This design was run with a modified .lib file in place of the original IHP SG13G2 PDK's. Gate delays, capacitances and power were changed (see the excerpt below), so these are not the results of the original IHP SG13G2. The PDK's .lef, .gds and wire RC files are unchanged.

[src/rtl/encoder83_debounce.sv]
// rtl/encoder83_debounce.sv - 8-to-3 encoder with synchroniser, debounce, valid/ack handshake and release detection; optional multi-line error via ENCODER83_MULTI_ERR_EN
module encoder83_debounce #(
    parameter int unsigned DEBOUNCE_CYCLES = 4
) (
    input  logic       i_clk,
    input  logic       i_rst,
    input  logic [7:0] i_y,
    input  logic       i_opt,
    input  logic       i_ack,
    output logic [2:0] o_sel,
    output logic       o_valid,
    output logic       o_err
);

    localparam logic [1:0] ST_IDLE   = 2'd0;
    localparam logic [1:0] ST_SETTLE = 2'd1;
    localparam logic [1:0] ST_PEND   = 2'd2;
    localparam logic [1:0] ST_HOLD   = 2'd3;

    // Terminal count: the candidate has been seen DEBOUNCE_CYCLES times in a row
    localparam logic [7:0] CNT_LAST = 8'(DEBOUNCE_CYCLES - 1);

    logic [7:0] sync1_q;
    logic [7:0] sync2_q;
    logic [7:0] act;

    logic [1:0] state_q, state_d;
    logic [7:0] cnt_q, cnt_d;
    logic [7:0] cand_q, cand_d;
    logic [2:0] sel_q, sel_d;
    logic       valid_q, valid_d;

    // Lowest set bit wins when several lines are active at once
    function automatic logic [2:0] lowest_index(input logic [7:0] v);
        logic [2:0] idx;
        idx = 3'd0;
        for (int i = 7; i >= 0; i--) begin
            if (v[i]) begin
                idx = 3'(i);
            end
        end
        return idx;
    endfunction

    // Two-flop synchroniser; reset loads the idle level so no phantom press appears
    always_ff @(posedge i_clk) begin
        if (i_rst) begin
            sync1_q <= {8{~i_opt}};
            sync2_q <= {8{~i_opt}};
        end else begin
            sync1_q <= i_y;
            sync2_q <= sync1_q;
        end
    end

    // Normalise polarity so a 1 always means "line active"
    assign act = i_opt ? sync2_q : ~sync2_q;

`ifdef ENCODER83_MULTI_ERR_EN
    logic err_q, err_d;

    // More than one bit set in the candidate vector
    function automatic logic multi_line(input logic [7:0] v);
        return (v & (v - 8'd1)) != 8'd0;
    endfunction
`endif

    // Next-state logic for the press/settle/pending/release sequence
    always_comb begin
        state_d = state_q;
        cnt_d   = cnt_q;
        cand_d  = cand_q;
        sel_d   = sel_q;
        valid_d = valid_q;
`ifdef ENCODER83_MULTI_ERR_EN
        err_d   = 1'b0;
`endif
        case (state_q)
            ST_IDLE: begin
                if (act != 8'd0) begin
                    cand_d  = act;
                    cnt_d   = 8'd1;
                    state_d = ST_SETTLE;
                end
            end
            ST_SETTLE: begin
                if (act == 8'd0) begin
                    state_d = ST_IDLE;
                end else if (act != cand_q) begin
                    // Bounce onto a different line restarts the count
                    cand_d = act;
                    cnt_d  = 8'd1;
                end else if (cnt_q < CNT_LAST) begin
                    cnt_d = cnt_q + 8'd1;
                end else begin
`ifdef ENCODER83_MULTI_ERR_EN
                    if (multi_line(cand_q)) begin
                        // Reject the chord and wait for a full release
                        err_d   = 1'b1;
                        cnt_d   = 8'd0;
                        state_d = ST_HOLD;
                    end else begin
                        sel_d   = lowest_index(cand_q);
                        valid_d = 1'b1;
                        state_d = ST_PEND;
                    end
`else
                    sel_d   = lowest_index(cand_q);
                    valid_d = 1'b1;
                    state_d = ST_PEND;
`endif
                end
            end
            ST_PEND: begin
                // Code is frozen until the consumer acknowledges it
                if (i_ack) begin
                    valid_d = 1'b0;
                    cnt_d   = 8'd0;
                    state_d = ST_HOLD;
                end
            end
            ST_HOLD: begin
                // Require a debounced release so a held key is reported only once
                if (act != 8'd0) begin
                    cnt_d = 8'd0;
                end else if (cnt_q < CNT_LAST) begin
                    cnt_d = cnt_q + 8'd1;
                end else begin
                    state_d = ST_IDLE;
                end
            end
            default: begin
                state_d = ST_IDLE;
            end
        endcase
    end

    // State and output registers; reset wins in every state
    always_ff @(posedge i_clk) begin
        if (i_rst) begin
            state_q <= ST_IDLE;
            cnt_q   <= 8'd0;
            cand_q  <= 8'd0;
            sel_q   <= 3'd0;
            valid_q <= 1'b0;
        end else begin
            state_q <= state_d;
            cnt_q   <= cnt_d;
            cand_q  <= cand_d;
            sel_q   <= sel_d;
            valid_q <= valid_d;
        end
    end

`ifdef ENCODER83_MULTI_ERR_EN
    // One-cycle error pulse register
    always_ff @(posedge i_clk) begin
        if (i_rst) begin
            err_q <= 1'b0;
        end else begin
            err_q <= err_d;
        end
    end

    assign o_err = err_q;
`else
    assign o_err = 1'b0;
`endif

    assign o_sel   = sel_q;
    assign o_valid = valid_q;

endmodule

[config.mk]
export PLATFORM = ihp-sg13g2
export DESIGN_NAME = encoder83_debounce
export DESIGN_NICKNAME = d
export VERILOG_FILES = /design/src/rtl/encoder83_debounce.sv
export SDC_FILE = /design/constraint.sdc
export NUM_CORES = 1
export LEC_CHECK = 0
export CAP_MARGIN = 15
export CORE_UTILIZATION = 29
export CTS_BUF_LIST = sg13g2_buf_2 sg13g2_buf_4 sg13g2_buf_8
export CTS_CLUSTER_DIAMETER = 50
export DETAILED_ROUTE_END_ITERATION = 8
export DONT_BUFFER_PORTS = 1
export LIB_FILES = /design/modified/sg13g2_stdcell_typ_1p20V_25C.lib
export PLACE_DENSITY_LB_ADDON = 0.05
export SETUP_SLACK_MARGIN = 0.02
export SYNTH_ARGS = -nofsm -noshare
export SYNTH_HDL_FRONTEND = slang
export SYNTH_SLANG_ARGS = --single-unit
[constraint.sdc]
create_clock -name i_clk -period 2 [get_ports i_clk]
set_input_delay 0.3 -clock i_clk [delete_from_list [all_inputs] [get_ports i_clk]]
set_output_delay 0.3 -clock i_clk [all_outputs]
set_load 0.03 [all_outputs]
[ihp-sg13g2_excerpts/config.mk]
# From ihp-sg13g2/config.mk (excerpt)
# A value set with ?= is a default, which the design's own settings replace.
export DONT_USE_CELLS += \
sg13g2_lgcp_1 \
sg13g2_sighold \
sg13g2_slgcp_1 \
sg13g2_dfrbp_2
export CORE_MARGIN ?= 17.5
export PLACE_DENSITY ?= 0.65
export MIN_ROUTING_LAYER    ?= Metal2
export MAX_ROUTING_LAYER    ?= Metal5
[ihp-sg13g2_excerpts/tech.lef]
# From ihp-sg13g2/lef/sg13g2_tech.lef (excerpt)
LAYER Metal1
  TYPE ROUTING ;
  DIRECTION HORIZONTAL ;
  PITCH 0.42 ;
  WIDTH 0.16 ;
END Metal1
LAYER Metal2
  TYPE ROUTING ;
  DIRECTION VERTICAL ;
  PITCH 0.48 ;
  WIDTH 0.20 ;
END Metal2
LAYER Metal3
  TYPE ROUTING ;
  DIRECTION HORIZONTAL ;
  PITCH 0.42 ;
  WIDTH 0.20 ;
END Metal3
LAYER Metal4
  TYPE ROUTING ;
  DIRECTION VERTICAL ;
  PITCH 0.48 ;
  WIDTH 0.20 ;
END Metal4
LAYER Metal5
  TYPE ROUTING ;
  DIRECTION HORIZONTAL ;
  PITCH 0.42 ;
  WIDTH 0.20 ;
END Metal5
# From ihp-sg13g2/lef/sg13g2_stdcell.lef (excerpt)
SITE CoreSite
  CLASS CORE ;
  SIZE 0.48 BY 3.78 ;
END CoreSite
[ihp-sg13g2_excerpts/setRC.tcl]
# From ihp-sg13g2/setRC.tcl (excerpt)
# Resistance in kohm and capacitance in pF, per um of wire. Final timing uses extracted values instead.
set_layer_rc -layer Metal2 -resistance 2.53519E-03 -capacitance 1.69121E-04
set_layer_rc -layer Metal3 -resistance 1.54329E-03 -capacitance 1.82832E-04
set_layer_rc -layer Metal4 -resistance 6.31424E-04 -capacitance 1.66454E-04
set_layer_rc -layer Metal5 -resistance 6.84051E-04 -capacitance 8.57431E-05
set_wire_rc -signal -resistance 2.07259E-03 -capacitance 1.73072E-04
set_wire_rc -clock -resistance 2.48603E-03 -capacitance 1.44812E-04
[ihp-sg13g2_excerpts/modified/cells.lib]
/* modified .lib (not the original values) */
/* An excerpt, not the whole library; the values are the modified ones that the flow read. It holds,
   for a selection of cell families, the type with the most total area after synthesis of run 1. It
   also covers part of the worst setup path after synthesis of run 1. Delay tables are given for
   some arcs of that path, cut to the rows and columns near its slews and loads. Further tables are
   examples, with their first few index points only. Other cells, attributes and tables are omitted.
   */
/* /design/modified/sg13g2_stdcell_typ_1p20V_25C.lib (modified) */
library (sg13g2_stdcell_typ_1p20V_25C) {
  delay_model : table_lookup;
  capacitive_load_unit (1,pf);
  leakage_power_unit : "1pW";
  time_unit : "1ns";
  voltage_unit : "1V";
  input_threshold_pct_fall : 50;
  input_threshold_pct_rise : 50;
  nom_voltage : 1.2;
  output_threshold_pct_fall : 50;
  output_threshold_pct_rise : 50;
  slew_lower_threshold_pct_fall : 20;
  slew_lower_threshold_pct_rise : 20;
  slew_upper_threshold_pct_fall : 80;
  slew_upper_threshold_pct_rise : 80;
  power_lut_template (POWER_7x7ds1) {
    variable_1 : input_transition_time;
    variable_2 : total_output_net_capacitance;
  }
  lu_table_template (TIMING_DELAY_7x7ds1) {
    variable_1 : input_net_transition;
    variable_2 : total_output_net_capacitance;
  }
  power_lut_template (passive_POWER_7x1ds1) {
    variable_1 : input_transition_time;
  }
  cell (sg13g2_a21oi_1) {
    area : 9.072;
    cell_leakage_power : 82.4234;
    pin (Y) {
      direction : "output";
      function : "!((A1*A2)+B1)";
      timing () {
        related_pin : "A2";
        timing_sense : negative_unate;
        timing_type : combinational;
        cell_rise (TIMING_DELAY_7x7ds1) {
          index_1 ("0.0186, 0.0966");
          index_2 ("0.001, 0.0234");
          values ( \
            "0.0379124, 0.128651", \
            "0.0573559, 0.15155" \
          );
        }
      }
    }
    pin (A1) {
      direction : "input";
      capacitance : 0.00250155;
    }
    pin (A2) {
      direction : "input";
      capacitance : 0.00253108;
    }
    pin (B1) {
      direction : "input";
      capacitance : 0.00238898;
    }
  }
  cell (sg13g2_and2_1) {
    area : 9.072;
    cell_leakage_power : 97.7031;
    pin (X) {
      direction : "output";
      function : "(A*B)";
      timing () {
        related_pin : "A";
        timing_sense : positive_unate;
        timing_type : combinational;
        cell_rise (TIMING_DELAY_7x7ds1) {
          index_1 ("0.0186, 0.0966, 0.174");
          index_2 ("0.001, 0.0234, 0.039");
          values ( \
            "0.0444193, 0.0905049, 0.119786", \
            "0.0659864, 0.112724, 0.141954", \
            "0.0801394, 0.127431, 0.156812" \
          );
        }
      }
    }
    pin (A) {
      direction : "input";
      capacitance : 0.00244086;
    }
    pin (B) {
      direction : "input";
      capacitance : 0.00243468;
    }
  }
  cell (sg13g2_buf_4) {
    area : 14.5152;
    cell_leakage_power : 367.716;
    pin (X) {
      direction : "output";
      function : "A";
      timing () {
        related_pin : "A";
        timing_sense : positive_unate;
        timing_type : combinational;
        cell_fall (TIMING_DELAY_7x7ds1) {
          index_1 ("0.0186, 0.0966");
          index_2 ("0.001, 0.0936");
          values ( \
            "0.0580735, 0.117781", \
            "0.0928559, 0.153501" \
          );
        }
      }
    }
    pin (A) {
      direction : "input";
      capacitance : 0.00270257;
    }
  }
  cell (sg13g2_dfrbpq_1) {
    area : 48.9888;
    cell_leakage_power : 566.673;
    pin (Q) {
      direction : "output";
      function : "IQ";
      timing () {
        related_pin : "CLK";
        timing_sense : non_unate;
        timing_type : rising_edge;
        cell_rise (TIMING_DELAY_7x7ds1) {
          index_1 ("0.0186, 0.0966");
          index_2 ("0.001, 0.0234");
          values ( \
            "0.0953503, 0.135149", \
            "0.118269, 0.158418" \
          );
        }
      }
    }
    pin (CLK) {
      direction : "input";
      capacitance : 0.00312974;
      internal_power () {
        rise_power (passive_POWER_7x1ds1) {
          index_1 ("0.0186, 0.0966, 0.174");
          values ( \
            "0.0109363, 0.0105539, 0.01058" \
          );
        }
      }
    }
    pin (D) {
      direction : "input";
      capacitance : 0.00160417;
    }
    pin (RESET_B) {
      direction : "input";
      capacitance : 0.00574793;
    }
    ff (IQ,IQN) {
      clear : "RESET_B'";
      clocked_on : "CLK";
      next_state : "D";
    }
  }
  cell (sg13g2_inv_1) {
    area : 5.4432;
    cell_leakage_power : 73.7137;
    pin (Y) {
      direction : "output";
      function : "!(A)";
      timing () {
        related_pin : "A";
        timing_sense : negative_unate;
        timing_type : combinational;
        cell_rise (TIMING_DELAY_7x7ds1) {
          index_1 ("0.0186, 0.0966, 0.174");
          index_2 ("0.001, 0.0234");
          values ( \
            "0.0146009, 0.0602768", \
            "0.0282817, 0.0904391", \
            "0.0351161, 0.114331" \
          );
        }
      }
    }
    pin (A) {
      direction : "input";
      capacitance : 0.00215059;
    }
  }
  cell (sg13g2_mux2_1) {
    area : 18.144;
    cell_leakage_power : 152.73;
    pin (X) {
      direction : "output";
      function : "(!S*A0)+(S*A1)";
      timing () {
        related_pin : "A0";
        timing_sense : positive_unate;
        timing_type : combinational;
        cell_rise (TIMING_DELAY_7x7ds1) {
          index_1 ("0.0186, 0.0966");
          index_2 ("0.001, 0.0234");
          values ( \
            "0.068431, 0.1296", \
            "0.0991918, 0.160649" \
          );
        }
      }
    }
    pin (A0) {
      direction : "input";
      capacitance : 0.00289177;
    }
    pin (A1) {
      direction : "input";
      capacitance : 0.00299999;
    }
    pin (S) {
      direction : "input";
      capacitance : 0.00525232;
    }
  }
  cell (sg13g2_nand2b_1) {
    area : 9.072;
    cell_leakage_power : 78.457;
    pin (Y) {
      direction : "output";
      function : "!(!A_N*B)";
    }
    pin (A_N) {
      direction : "input";
      capacitance : 0.00177132;
    }
    pin (B) {
      direction : "input";
      capacitance : 0.00239004;
    }
  }
  cell (sg13g2_nand3b_1) {
    area : 12.7008;
    pin (Y) {
      direction : "output";
      function : "!(!A_N*B*C)";
      timing () {
        related_pin : "C";
        timing_sense : negative_unate;
        timing_type : combinational;
        cell_fall (TIMING_DELAY_7x7ds1) {
          index_1 ("0.0186, 0.0966");
          index_2 ("0.001, 0.0234");
          values ( \
            "0.0554159, 0.180606", \
            "0.078404, 0.208795" \
          );
        }
      }
    }
    pin (A_N) {
      direction : "input";
      capacitance : 0.00175582;
    }
    pin (B) {
      direction : "input";
      capacitance : 0.00234874;
    }
    pin (C) {
      direction : "input";
      capacitance : 0.00236197;
    }
  }
  cell (sg13g2_nor4_1) {
    area : 10.8864;
    cell_leakage_power : 88.788;
    pin (Y) {
      direction : "output";
      function : "!(A+B+C+D)";
    }
    pin (A) {
      direction : "input";
      capacitance : 0.00221019;
    }
    pin (B) {
      direction : "input";
      capacitance : 0.00222222;
    }
    pin (C) {
      direction : "input";
      capacitance : 0.00219952;
    }
    pin (D) {
      direction : "input";
      capacitance : 0.00209612;
    }
  }
  cell (sg13g2_nor4_2) {
    area : 21.7728;
    pin (Y) {
      direction : "output";
      function : "!(A+B+C+D)";
      timing () {
        related_pin : "B";
        timing_sense : negative_unate;
        timing_type : combinational;
        cell_rise (TIMING_DELAY_7x7ds1) {
          index_1 ("0.0186, 0.0966");
          index_2 ("0.001, 0.0468, 0.078");
          values ( \
            "0.0744814, 0.266846, 0.396006", \
            "0.0922404, 0.285536, 0.414954" \
          );
        }
      }
    }
    pin (A) {
      direction : "input";
      capacitance : 0.00426157;
    }
    pin (B) {
      direction : "input";
      capacitance : 0.0042307;
    }
    pin (C) {
      direction : "input";
      capacitance : 0.00419732;
    }
    pin (D) {
      direction : "input";
      capacitance : 0.00409514;
    }
  }
  cell (sg13g2_o21ai_1) {
    area : 9.072;
    cell_leakage_power : 125.374;
    pin (Y) {
      direction : "output";
      function : "!((A1+A2)*B1)";
      timing () {
        related_pin : "A1";
        timing_sense : negative_unate;
        timing_type : combinational;
        cell_rise (TIMING_DELAY_7x7ds1) {
          index_1 ("0.0186, 0.0966");
          index_2 ("0.001, 0.0234, 0.039");
          values ( \
            "0.0454522, 0.152066, 0.225069", \
            "0.0648368, 0.174102, 0.247297" \
          );
        }
      }
      internal_power () {
        related_pin : "B1";
        rise_power (POWER_7x7ds1) {
          index_1 ("0.0186, 0.0966");
          index_2 ("0.001, 0.0234, 0.039");
          values ( \
            "0.00160531, 0.00209212, 0.00208489", \
            "0.00145993, 0.00186839, 0.00190533" \
          );
        }
      }
    }
    pin (A1) {
      direction : "input";
      capacitance : 0.00252866;
    }
    pin (A2) {
      direction : "input";
      capacitance : 0.00250545;
    }
    pin (B1) {
      direction : "input";
      capacitance : 0.00240722;
    }
  }
  cell (sg13g2_or4_1) {
    area : 14.5152;
    cell_leakage_power : 76.9476;
    pin (X) {
      direction : "output";
      function : "(A+B+C+D)";
      timing () {
        related_pin : "D";
        timing_sense : positive_unate;
        timing_type : combinational;
        cell_rise (TIMING_DELAY_7x7ds1) {
          index_1 ("0.0186, 0.0966");
          index_2 ("0.001, 0.0234, 0.039");
          values ( \
            "0.0442567, 0.0953938, 0.128871", \
            "0.0728, 0.124651, 0.158256" \
          );
        }
      }
    }
    pin (A) {
      direction : "input";
      capacitance : 0.00245846;
    }
    pin (B) {
      direction : "input";
      capacitance : 0.00237229;
    }
    pin (C) {
      direction : "input";
      capacitance : 0.00234117;
    }
    pin (D) {
      direction : "input";
      capacitance : 0.00226318;
    }
  }
  cell (sg13g2_tiehi) {
    area : 7.2576;
    cell_leakage_power : 49.9368;
    pin (L_HI) {
      direction : "output";
      function : "1";
    }
  }
  cell (sg13g2_xor2_1) {
    area : 14.5152;
    cell_leakage_power : 210.691;
    pin (X) {
      direction : "output";
      function : "(A^B)";
      timing () {
        related_pin : "A";
        timing_sense : non_unate;
        timing_type : combinational;
        cell_rise (TIMING_DELAY_7x7ds1) {
          index_1 ("0.0186, 0.0966, 0.174");
          index_2 ("0.001, 0.0234, 0.039");
          values ( \
            "0.0587262, 0.190667, 0.281033", \
            "0.0873396, 0.223767, 0.314427", \
            "0.10485, 0.25163, 0.343049" \
          );
        }
      }
      internal_power () {
        related_pin : "B";
        rise_power (POWER_7x7ds1) {
          index_1 ("0.0186, 0.0966");
          index_2 ("0.001, 0.0234");
          values ( \
            "0.00868321, 0.00817157", \
            "0.00783166, 0.00776383" \
          );
        }
      }
    }
    pin (A) {
      direction : "input";
      capacitance : 0.00511329;
    }
    pin (B) {
      direction : "input";
      capacitance : 0.00457069;
    }
  }
}
# results with the modified .lib
## Yosys cells after proc, flatten, opt, wreduce, memory -nomap -nowiden

Cells that the tools add are included.

| operators by class | value |
|---|---|
| magnitude comparators | 1 |
| bitwise gates (word level) | 5 |
| equal/unequal tests | 14 |
| $add $sub $neg | 1 |
| mux-type cells | 35 |
| reductions and logical operators | 10 |

Operator list:

| operator | number |
|---|---|
| $mux W8 | 12 |
| $pmux W8 S4 | 1 |
| $mux W3 | 8 |
| $ne A2 B2 Y1 const B | 8 |
| $pmux W8 S2 | 1 |
| $mux W2 | 7 |
| $add A8 B1 Y8 const B | 1 |
| $logic_not A8 Y1 | 1 |
| $lt A8 B2 Y1 const B | 1 |
| $ne A8 B8 Y1 | 1 |
| $not A8 Y8 | 1 |
| $pmux W2 S4 | 1 |
| $reduce_and A4 Y1 | 2 |
| $reduce_bool A8 Y1 | 1 |
| $ne A3 B3 Y1 const B | 2 |
| $reduce_and A6 Y1 | 1 |
| $reduce_and A5 Y1 | 1 |
| $eq A2 B2 Y1 const B | 2 |
| $mux W1 | 4 |
| $not A1 Y1 | 4 |
| $reduce_bool A2 Y1 | 2 |
| $reduce_and A3 Y1 | 1 |
| $eq A2 B1 Y1 const B | 1 |
| $logic_not A2 Y1 | 1 |
| $pmux W1 S2 | 1 |

| word-level totals | value |
|---|---|
| output and inout port bits | 5 |
| register bits after elaboration | 38 |

## Depth between registers and ports, before layout

Gate-level depths: netlist of run 1.

| logic depth | value |
|---|---|
| word-level depth | 8 |
| depth in mapped cells | 8 |
| gate-level depth less buffers | 6 |

## Worst setup path before layout of run 1

OpenSTA, ideal clock, no wires.

| timing path | value |
|---|---|
| path type | input port to flip-flop |
| start | input i_opt |
| end | register cand_q[1] |
| cell stages on the path | 8 |
| setup slack | 1.020 ns |
| setup time | 0.073 ns |
| arrival time | 0.906 ns |
| path buffers | 2 |
| data required time | 1.927 ns |
| cells stage by stage | nand2b_1 or4_1 a22oi_1 buf_4 nor4_2 buf_4 nand3b_1 a21oi_1 |

| on the way | value |
|---|---|
| cells in the longest elaborated chain, start to end | 4 |
| elaborated cells between the ends (all ways) | 12 |
| those cells by class | 4 x eq/ne; 5 x mux; 3 x reduce/logical |

Ends and longest elaborated chain:

| item | RTL line | source |
|---|---|---|
| start: declaration | 8 | `input logic i_opt,` |
| $mux W8 * | 57 | `assign act = i_opt ? sync2_q : ~sync2_q;` |
| $ne A8 B8 Y1 (tied with other cells) | 89 | `end else if (act != cand_q) begin` |
| $ne A2 B2 Y1 (no line) / $mux W8 (equally long branches) | - |  |
| $reduce_and A4 Y1 (no line) / $pmux W8 S2 (equally long branches) | - |  |
| end signal: assignment | 149 | `cand_q <= cand_d;` |
| end: declaration | 29 | `logic [7:0] cand_q, cand_d;` |

Every way passes the cells marked *; elsewhere a longest branch is shown, timed or not. The select of a mux whose other input is x is not followed.
A chain may end at the register's enable or synchronous reset.

## Worst setup path in the final report of run 1

| timing path | value |
|---|---|
| start | register cand_q[4] |
| end | register cand_q[6] |

| on the way | value |
|---|---|
| cells in the longest elaborated chain, start to end | 3 |

Ends and longest elaborated chain:

| item | RTL line |
|---|---|
| $ne A8 B8 Y1 | 89 |
| $ne A2 B2 Y1 (no line) | - |
| $reduce_and A4 Y1 (no line) | - |

Every way passes these cells.

## Use of the excerpt's cells after synthesis of run 1

Cells by type:

| library cell | number | area of all instances (um2) |
|---|---|---|
| dfrbpq_1 | 38 | 1,861.6 |
| o21ai_1 | 22 | 199.6 |
| xor2_1 | 10 | 145.2 |
| inv_1 | 25 | 136.1 |
| mux2_1 | 6 | 108.9 |
| a21oi_1 | 11 | 99.8 |
| and2_1 | 10 | 90.7 |
| nor4_1 | 8 | 87.1 |
| nand2b_1 | 8 | 72.6 |
| buf_4 | 4 | 58.1 |
| or4_1 | 3 | 43.5 |
| nand3b_1 | 2 | 25.4 |
| nor4_2 | 1 | 21.8 |
| tiehi | 1 | 7.3 |
| types not in the excerpt (19) | 60 | 580.6 |
| total | 209 | 3,538.0 |

## Slew, load and delay along the worst setup path after synthesis of run 1

OpenSTA, ideal clock, no wires.

| launch | value |
|---|---|
| path type | input port to flip-flop |
| arrival at the input port | 0.3000 ns |

Arc by arc:

| library cell | arc | edge in and out | input transition (ns) | fanout | load capacitance (pF) | cell delay (ns) |
|---|---|---|---|---|---|---|
| nand2b_1 | B->Y | fall->rise | 0.0000 | 2 | 0.0048 | 0.0277 |
| or4_1 | D->X | rise->rise | 0.0297 | 1 | 0.0026 | 0.0520 |
| a22oi_1 | A2->Y | rise->fall | 0.0194 | 1 | 0.0026 | 0.0382 |
| buf_4 | A->X | fall->fall | 0.0305 | 9 | 0.0252 | 0.0790 |
| nor4_2 | B->Y | fall->rise | 0.0319 | 4 | 0.0187 | 0.1520 |
| buf_4 | A->X | rise->rise | 0.1516 | 10 | 0.0208 | 0.1398 |
| nand3b_1 | C->Y | rise->fall | 0.0406 | 1 | 0.0025 | 0.0703 |
| a21oi_1 | A2->Y | fall->rise | 0.0459 | 1 | 0.0016 | 0.0472 |

| at the end point | value |
|---|---|
| arrival time | 0.9063 ns |
| data required time | 1.9266 ns |
| setup slack | 1.0203 ns |

# results with the modified .lib
==> qor.txt, run 1 <==
Syn Inst Count: 209
ANT nets after route: 0
Die height: 145 um
Main synth FF type: dfrbpq_1
MaxCap Viol Count: 0
TritonCTS clock tree: built
Xor and xnor area share after synthesis: 5.74%
Setup Fix Bufs, Post-CTS: 0
CTS clock-pin slew for the worst setup and hold paths: 0.04 ns
CP Max Fanout: 8
I/O pin total: 17
Dominant cell type by area after synthesis: dfrbpq_1
Die area: 21200 um2
Post-cts sizing count: 0
Total wire length: 5.50 mm
Crit path required time: 2.13 ns
Total power: 1600 uW
Register area share after synthesis: 52.6%
Worst slew pin tran: 0.176 ns
Buffers on Ports: 0
Worst Setup Path Type: flop to flop
Slew Viols, Final: 0
Crit path DAT: 1.18 ns
Pin count of the biggest net entering global routing: 37
Max-fanout violation count: 0
Final worst-path cycle share: 52.6%
Share of layout cells above drive strength 1: 6.75%
1st-iter DRT viols: 65
Total grt overflow: 0
Power density cells: 409 nW/um2
Max Clk Rate: 951 MHz
FP Rows: 28
Syn_area_per_cell: 16.9 um2
Die X: 145 um
Mux contribution to synthesized area: 3.08%
Simple-Gate Fraction of Synth Area: 20.8%
H-tree depth: 3
Number of global-route vias before repair: 1517
First-pass DRT Iterations: 4
Starting Density: 30.4%
RSZ-0062 raised after global routing: no
DR WL/cell: 21.8 um
CP startpoint kind: flop
Clk buf depth: 2
Synth Register Bits: 38
HPWL Detailed: 3.97 mm
CTS sink count: 38
Dominant cells by area after synthesis: dfrbpq_1 (53%), o21ai_1 (5.6%), xor2_1 (4.1%)
First-pass GRT wire length: 9.40 mm
Worst slew margin: 93.0%
Element type at the critical path end: flop
Post-synth top area share: 52.6%
Unique masters post-synth: 33
CORE AREA: 11600 um2
# Taps: 0
Synth warn: 1
Clock latency on the worst-skew pair: 0.20 ns
Setup TNS: 0 ns
Number of diodes: 0
Hold Crit Class: input port to flop
Clk Tree Root Cell: buf_4
Clk_skew: 0.00471 ns
Initial antenna violation count: 0
Peak VDD IR: 2640 uV
Area growth syn-to-layout: 10.2%
Final setup vio count: 0
Total CTS buffers: 9
Placer congestion estimate: 0.462
Largest family of logic cells by synthesized area: simple AND/OR/NAND/NOR gates
Nets: 264
Via density: 5.69
Leak pwr: 0.425 uW
GRT Util Overall: 4.04%
Hold_buf cts: 0
DRC Markers: 0
Vias: 1433
Fin. Hold Viols: 0
Compound-cell area share of the yosys netlist: 10.8%
Minimum clock period: 1.05 ns
Status: completed
Mapped cell area: 3540 um2
==> where the power goes <==
group,switching (uW),internal (uW),total [uW]
clock,180,231,412
sequential,25.4,1060,1080
combinational,53.1,49.2,102
total,259,1340,1600
==> critical path: stages (launching register included) <==
cell	delay, ns
dfrbpq_1	0.15
xor2_1	0.18
nand4_1	0.13
nor4_1	0.16
nor4_2	0.08
buf_1	0.13
mux2_1	0.13
nor2_1	0.03
==> worst paths after layout <==
kind | start | endpoint | slack, ns | cells past startpoint
max | cand_q[4] | cand_q[6] | 0.95 | 7
min | i_rst | o_valid | 0.14 | 1
max reg2reg | cand_q[4] | cand_q[6] | 0.95 | 7
min reg2reg | sync1_q[7] | sync2_q[7] | 0.16 | 2
==> final cells by class <==
cell class	instances	area [um2]
inverter	25	136
fill	803	7730
sequential	38	1860
timing repair buffer	4	29.0
tie	39	283
clock buffer	11	160
multi-input combinational	135	1430
==> logic make-up (layout without fill, tap and decap cells) <==
logic type / Yosys count / after routing
AND/OR/NAND/NOR: 76 / 76
AO/OA/AOI/OAI: 39 / 39
flip-flops: 38 / 38
buffers and inverters: 34 / 40
XOR/XNOR: 14 / 14
multiplexers: 6 / 6
other: 2 / 39
==> state kept, by name, summed over array words and instances (netlist names) <==
| register | cells |
|---|---|
| o_valid | 1 |
| o_sel | 3 |
| state_q | 2 |
| sync1_q | 8 |
| cnt_q | 8 |
| sync2_q | 8 |
| cand_q | 8 |
==> cells in the mapped netlist, types with 3 or more instances <==
| library cell | count |
|---|---|
| dfrbpq_1 | 38 |
| inv_1 | 25 |
| o21ai_1 | 22 |
| a21oi_1 | 11 |
| and2_1 | 10 |
| xor2_1 | 10 |
| nand2_1 | 9 |
| nor2_1 | 9 |
| nand2b_1 | 8 |
| nor4_1 | 8 |
| mux2_1 | 6 |
| nand4_1 | 6 |
| nor2b_1 | 6 |
| nor3_1 | 6 |
| buf_1 | 4 |
| buf_4 | 4 |
| xnor2_1 | 4 |
| nand3_1 | 3 |
| or4_1 | 3 |
==> per-stage QoR <==
stage	utilization (%)	hold slack, ns	instance area (um2)	instances	setup slack [ns]
2_1_floorplan	-	0.153	3810	246	1.02
3_3_place_gp	32.1	0.159	3740	241	0.930
3_5_place_dp	32.1	0.159	3740	241	0.916
4_1_cts	33.5	0.135	3900	252	0.937
5_1_grt	33.5	0.119	3900	252	0.826
6_report	33.5	0.135	3900	252	0.948
==> layout by cell type (no fill, tap or decap), types with 3 or more instances in the layout <==
cell type	netlist	layout
nand3_1	3	3
and2_1	10	10
nand4_1	6	6
nor3_1	6	6
xnor2_1	4	4
mux2_1	6	6
nor4_1	8	8
nor2_1	9	9
nand2b_1	8	8
inv_1	25	25
or4_1	3	3
a21oi_1	11	11
xor2_1	10	10
buf_4	4	11
nand2_1	9	9
o21ai_1	22	22
tiehi	1	38
nor2b_1	6	6
buf_1	4	4
dfrbpq_1	38	38
==> routing by layer <==
| metal | GRT usage (%) | vias to the layer above | routed length (um) |
|---|---|---|---|
| Metal5 | 0 | - | 0 |
| Metal4 | 0 | 0 | 68 |
| Metal3 | 6.69 | 13 | 2580 |
| Metal2 | 9.83 | 638 | 2850 |
| Metal1 | - | 782 | - |
Note: power is estimated with default switching activity, not from simulation.
==> run 2, diff against run 1 <==
Clock period 2 ns to 1.1 ns, I/O delays scaled along.
# results with the modified .lib
==> run 2 against run 1 <==
Combinational power is 110% higher. Clock-buffer cell count stayed put. Total power increased by 84%. Via count up 0.42%. Clock skew rose by 0.0024 ns. Sequential cell count unchanged. Core utilization is 1.3 points higher. Maximum frequency increased by 7.0%. Sequential power is 81% higher. Global-route usage is 0.056 points higher. Setup slack got worse by 0.83 ns. Highest routed layer unchanged.
==> qor.txt, run 2 (same netlist as run 1, synthesis figures left out) <==
Total grt overflow: 0 (unchanged)
Combinational Power Share: 7.4% (+1.0 points)
Nets: 279 (+5.7%)
Total CTS buffers: 9 (unchanged)
Worst-case reg-to-reg path depth: 7 (unchanged)
Die area: 21200 um2 (unchanged)
Buffers on Ports: 0 (unchanged)
Part of the power in the clock network: 25.5% (-0.3 points)
Fin. Hold Viols: 0 (unchanged)
Clk Tree Root Cell: buf_4
CP startpoint kind: flop
Peak VDD IR: 6570 uV (+150%)
Share of layout cells above drive strength 1: 7.12% (+0.37 points)
Dpl cells: 245 (+1.7%)
Final worst-path cycle share: 89.4% (+37 points)
Total wire length: 5.79 mm (+5.2%)
Die height: 145 um (unchanged)
1st-iter DRT viols: 61 (-6.2%)
Total power: 2930 uW (+84%)
Detail Route Metal4 WL: 19 um (-72%)
DR WL/cell: 21.7 um (-0.73%)
Reg2reg start: cand_q[5]
HPWL Detailed: 4.04 mm (+1.9%)
Worst Setup Path Type: flop to flop
RSZ-0062 raised after global routing: no
Initial antenna violation count: 0 (unchanged)
Area of the multi-input gates: 1430 um2 (unchanged)
Crit path from: cand_q[5]
Core Util, Final: 34.8% (+1.3 points)
MaxCap Viol Count: 0 (unchanged)
Internal: 2450 uW (+83%)
Reg2reg setup slack: 0.12 ns (-0.83 ns)
ANT nets after route: 0 (unchanged)
Setup TNS: 0 ns (unchanged)
Number of diodes: 0 (unchanged)
CP Max Fanout: 5 (-3)
H-tree depth: 3 (unchanged)
CTS sink count: 38 (unchanged)
Hold Crit Class: input port to flop
First-pass GRT wire length: 9.43 mm (+0.31%)
Reg power frac: 67.0% (-0.8 points)
Metal2 wire length: 2.97 mm (+4.0%)
Vias: 1439 (+0.42%)
FILL cells: 769 (-4.2%)
CTS clock-pin slew for the worst setup and hold paths: 0.04 ns (about the same)
Max Clk Rate: 1020 MHz (+7.0%)
CORE AREA: 11600 um2 (unchanged)
Final setup vio count: 0 (unchanged)
Layout Cells excl Fill: 267 (+6.0%)
Crit path to: o_sel[1]
I/O pin total: 17 (unchanged)
Clk buf depth: 2 (unchanged)
Switching portion of total power: 16.3% (+0.073 points)
Minimum clock period: 0.983 ns (-0.0684 ns)
R2r endpoint: o_sel[1]
Commonest non-fill, non-tap cells in the layout: tiehi (38), dfrbpq_1 (36), inv_1 (25), o21ai_1 (22), buf_1 (15)
TritonCTS clock tree: built
Register Area: 1870 um2 (+0.19%)
Pin count of the biggest net entering global routing: 33 (-11%)
Commonest non-fill, non-tap cell in the layout: tiehi
Starting Density: 30.4% (unchanged)
# Taps: 0 (unchanged)
Clock latency on the worst-skew pair: 0.20 ns (about the same)
First-pass DRT Iterations: 4 (unchanged)
Power density cells: 724 nW/um2 (+77%)
FP Rows: 28 (unchanged)
Area growth syn-to-layout: 14.4%
Element type at the critical path end: flop
Via density: 5.39 (-5.2%)
DRC Markers: 0 (unchanged)
Placer congestion estimate: 0.462 (about the same)
Number of global-route vias before repair: 1484 (-2.2%)
Die X: 145 um (unchanged)
Slew Viols, Final: 0 (unchanged)
Crit path required time: 1.23 ns (-0.90 ns)
Status: completed
Crit path DAT: 1.11 ns (-0.07 ns)
Worst slew pin tran: 0.175 ns (-0.00167 ns)
Max-fanout violation count: 0 (unchanged)
Net Sw Power: 477 uW (+84%)
GRT Util Overall: 4.09% (+0.056 points)
Clk_skew: 0.00715 ns (+0.00243 ns)
Worst slew margin: 93.0% (about the same)
Leak pwr: 0.423 uW (-0.28%)
WL Metal3: 2.80 mm (+8.5%)
## run 2: worst max-delay path, cell delays in order, from the launching register on
cell      delay (ns)
dfrbpq_1        0.14
xor2_1          0.17
buf_1           0.10
nand3_1         0.07
or4_1           0.15
a21oi_2         0.07
nand2_2         0.09
mux2_1          0.13
## run 2: how the worst min path moves through the flow
stage                     from    endpoint  depth (start not counted)
finish                   i_rst  sync1_q[6]                          1
global route            i_y[2]  sync1_q[2]                          2
CTS                      i_ack     o_valid                          1
detailed placement  sync1_q[0]  sync2_q[0]                          2
global placement    sync1_q[4]  sync2_q[4]                          2
floorplan             cnt_q[4]    cnt_q[4]                          1
## run 2: cell type report
| cell class | instances | share of cell area (%) |
|---|---|---|
| sequential | 38 | 46.1 |
| clock buffer | 11 | 3.94 |
| inverter | 25 | 3.36 |
| tie | 39 | 6.99 |
| multi-input combinational | 135 | 35.3 |
| timing repair buffer | 19 | 4.30 |
## run 2: power by group through the flow
stage | Sequential (uW) | Clock (uW) | Combinational, uW
floorplan | 1970 | 0 | 172
global route | 1970 | 847 | 252
global placement | 1980 | 0 | 197
finish | 1960 | 748 | 218
CTS | 1960 | 783 | 197
detailed placement | 1980 | 0 | 193
## run 2: repair_timing
action                     in CTS  in global routing
setup buffers                   0                  7
hold buffers                    1                  3
hold endpoints to repair        5                  7
setup endpoints to repair       0                  5
gates resized for setup         0                  2
## run 2: routing by layer
layer / global-route usage (%) / up-vias / part of all wire (%)
Metal1: - / 810 / -
Metal5: 0 / - / 0
Metal2: 9.72 / 619 / 51
Metal3: 6.97 / 10 / 48
Metal4: 0 / 0 / 0.33
## run 2: through the flow
stage / worst slack, ns / cell area, um2 / hold slack [ns]
floorplan: 0.255 / 3810 / 0.153
global placement: 0.126 / 3770 / 0.159
detailed placement: 0.110 / 3770 / 0.159
CTS: 0.108 / 3940 / 0.00158
global route: 0.00306 / 4050 / 0.00245
finish: 0.117 / 4050 / 0.0170
==> run 3, diff against run 2 <==
Settings changed: CORE_UTILIZATION 29 to 50.
# results with the modified .lib
==> run 3 against run 2 <==
Setup slack got worse by 0.017 ns. Sequential share of layout area rose by 0.92 points. Non-clock buffer count fell by 9. Cell count fell by 3.4%. Sequential cell count did not move. Design area fell by 2.2%. Critical path type unchanged. Highest routed layer unchanged.
==> qor.txt, run 3 (same netlist as run 1, synthesis figures left out) <==
Status: completed
Final Hold Slack: 0.0176 ns (+0.000577 ns)
Metal2 wire length: 3.00 mm (+0.88%)
Worst slew margin: 92.7% (-0.33 points)
Critical path, cell by cell: xor2_1 > nand4_1 > or4_1 > a21oi_2 > nand2_2 > mux2_1
MaxCap Viol Count: 0 (unchanged)
GRT Util Overall: 5.75% (+1.7 points)
Fin. Hold Viols: 0 (unchanged)
CP Max Fanout: 4 (-1)
DR WL/cell: 21.1 um (-2.5%)
Starting Density: 53.4% (+23 points)
ANT nets after route: 0 (unchanged)
Clk Tree Root Cell: buf_4
1st-iter DRT viols: 102 (+67%)
Placer congestion estimate: 0.471 (+2.1%)
Clk buf depth: 2 (unchanged)
Via density: 5.74 (+6.5%)
Buffers on Ports: 0 (unchanged)
Share of layout cells above drive strength 1: 6.59% (-0.53 points)
CP peak stage delay: 0.18 ns (about the same)
Peak VDD IR: 3860 uV (-41%)
Crit path buf inv count: 0 (-1)
Total wire length: 5.46 mm (-5.8%)
Setup TNS: 0 ns (unchanged)
FILL cells: 359 (-53%)
CTS clock-pin slew for the worst setup and hold paths: 0.04 ns (about the same)
CORE AREA: 6630 um2 (-43%)
FP Rows: 21 (-25%)
CP max stage cell: or4_1
Hold Crit Class: input port to flop
Commonest non-fill, non-tap cells in the layout: dfrbpq_1 (38), tiehi (38), inv_1 (25), o21ai_1 (22)
Nets: 270 (-3.2%)
Power density cells: 734 nW/um2 (+1.4%)
TritonCTS clock tree: built
CTS sink count: 38 (unchanged)
Post-cts sizing count: 0 (unchanged)
Final setup vio count: 0 (unchanged)
Worst Setup Path Type: flop to flop
Area growth syn-to-layout: 11.9%
Final worst-path cycle share: 90.9% (+1.5 points)
Max layer used: Metal4
H-tree depth: 3 (unchanged)
First-pass GRT wire length: 8.80 mm (-6.7%)
Initial antenna violation count: 0 (unchanged)
Critical path's top delay family: simple AND/OR/NAND/NOR gates
HPWL Detailed: 3.83 mm (-5.4%)
I/O pin total: 17 (unchanged)
Minimum clock period: 1.00 ns (+0.0167 ns)
Clk_skew: 0.00674 ns (-0.000407 ns)
Die X: 119 um (-18%)
Clock latency on the worst-skew pair: 0.20 ns (about the same)
Max Clk Rate: 1000 MHz (-1.7%)
Total CTS buffers: 9 (unchanged)
CP startpoint kind: flop
Worst slew pin tran: 0.183 ns (+0.00826 ns)
Slew Viols, Final: 0 (unchanged)
Die height: 119 um (-18%)
Number of diodes: 0 (unchanged)
Die area: 14200 um2 (-33%)
RSZ-0062 raised after global routing: no
Leak pwr: 0.162 uW (-62%)
DRC Markers: 0 (unchanged)
Crit path required time: 1.23 ns (about the same)
Setup WS pre-CTS: 0.115 ns (+0.00560 ns)
# Taps: 0 (unchanged)
Max-fanout violation count: 0 (unchanged)
Total power: 2910 uW (-0.82%)
Number of global-route vias before repair: 1418 (-4.4%)
Pin count of the biggest net entering global routing: 36 (+9.1%)
Element type at the critical path end: flop
PnR worst setup slack: 0.100 ns (-0.0167 ns)
First-pass DRT Iterations: 4 (unchanged)
Crit path DAT: 1.13 ns (+0.02 ns)
Total grt overflow: 0 (unchanged)
WL Metal3: 2.24 mm (-20%)
Detail Route Metal4 WL: 220 um (+1100%)
DP Area: 3750 um2 (-0.58%)
Design area: 3960 um2 (-2.2%)
Vias: 1481 (+2.9%)
run 3: path summary, 6_finish.rpt:
kind	start	end	slack [ns]	cells past startpoint
max	sync2_q[2]	o_sel[2]	0.10	6
min	i_rst	sync1_q[6]	0.02	1
max reg2reg	sync2_q[2]	o_sel[2]	0.10	6
min reg2reg	sync1_q[1]	sync2_q[1]	0.16	2
run 3: worst register-to-register path, delay by kind of cell, from the launching register on:
family          cells  stage delay, ns
compound gates      1            0.07
flops               1            0.14
mux                 1            0.13
xor+xnor            1            0.17
simple gates        3            0.42
run 3: metrics by stage:
| step | util (%) | cells |
|---|---|---|
| after floorplan | - | 246 |
| after global placement | 56.5 | 242 |
| after detailed placement | 56.5 | 242 |
| after CTS | 59.2 | 254 |
| after global routing | 59.7 | 258 |
| final | 59.7 | 258 |
run 3: cell type report:
type	instances	area, um2	area share [%]
timing repair buffer	10	90.7	2.29
multi-input combinational	135	1430	36.1
tie	39	283	7.15
sequential	38	1860	47.0
clock buffer	11	160	4.03
inverter	25	136	3.44
run 3: metal layers:
layer / up-vias / track usage [%]
Metal4: 0 / 0
Metal3: 41 / 8.21
Metal1: 791 / -
Metal2: 649 / 15.7
Metal5: - / 0
run 3: timing repair:
item / 4_1_cts / 5_1_grt
hold buffers: 1 / 1
endpoints found under the setup margin: 0 / 3
setup buffers: 0 / 3
endpoints found under the hold margin: 2 / 8
run 3: where the power goes:
| group | internal, uW | switching, uW |
|---|---|---|
| Clock | 420 | 322 |
| Sequential | 1920 | 43.3 |
| Combinational | 94.6 | 103 |
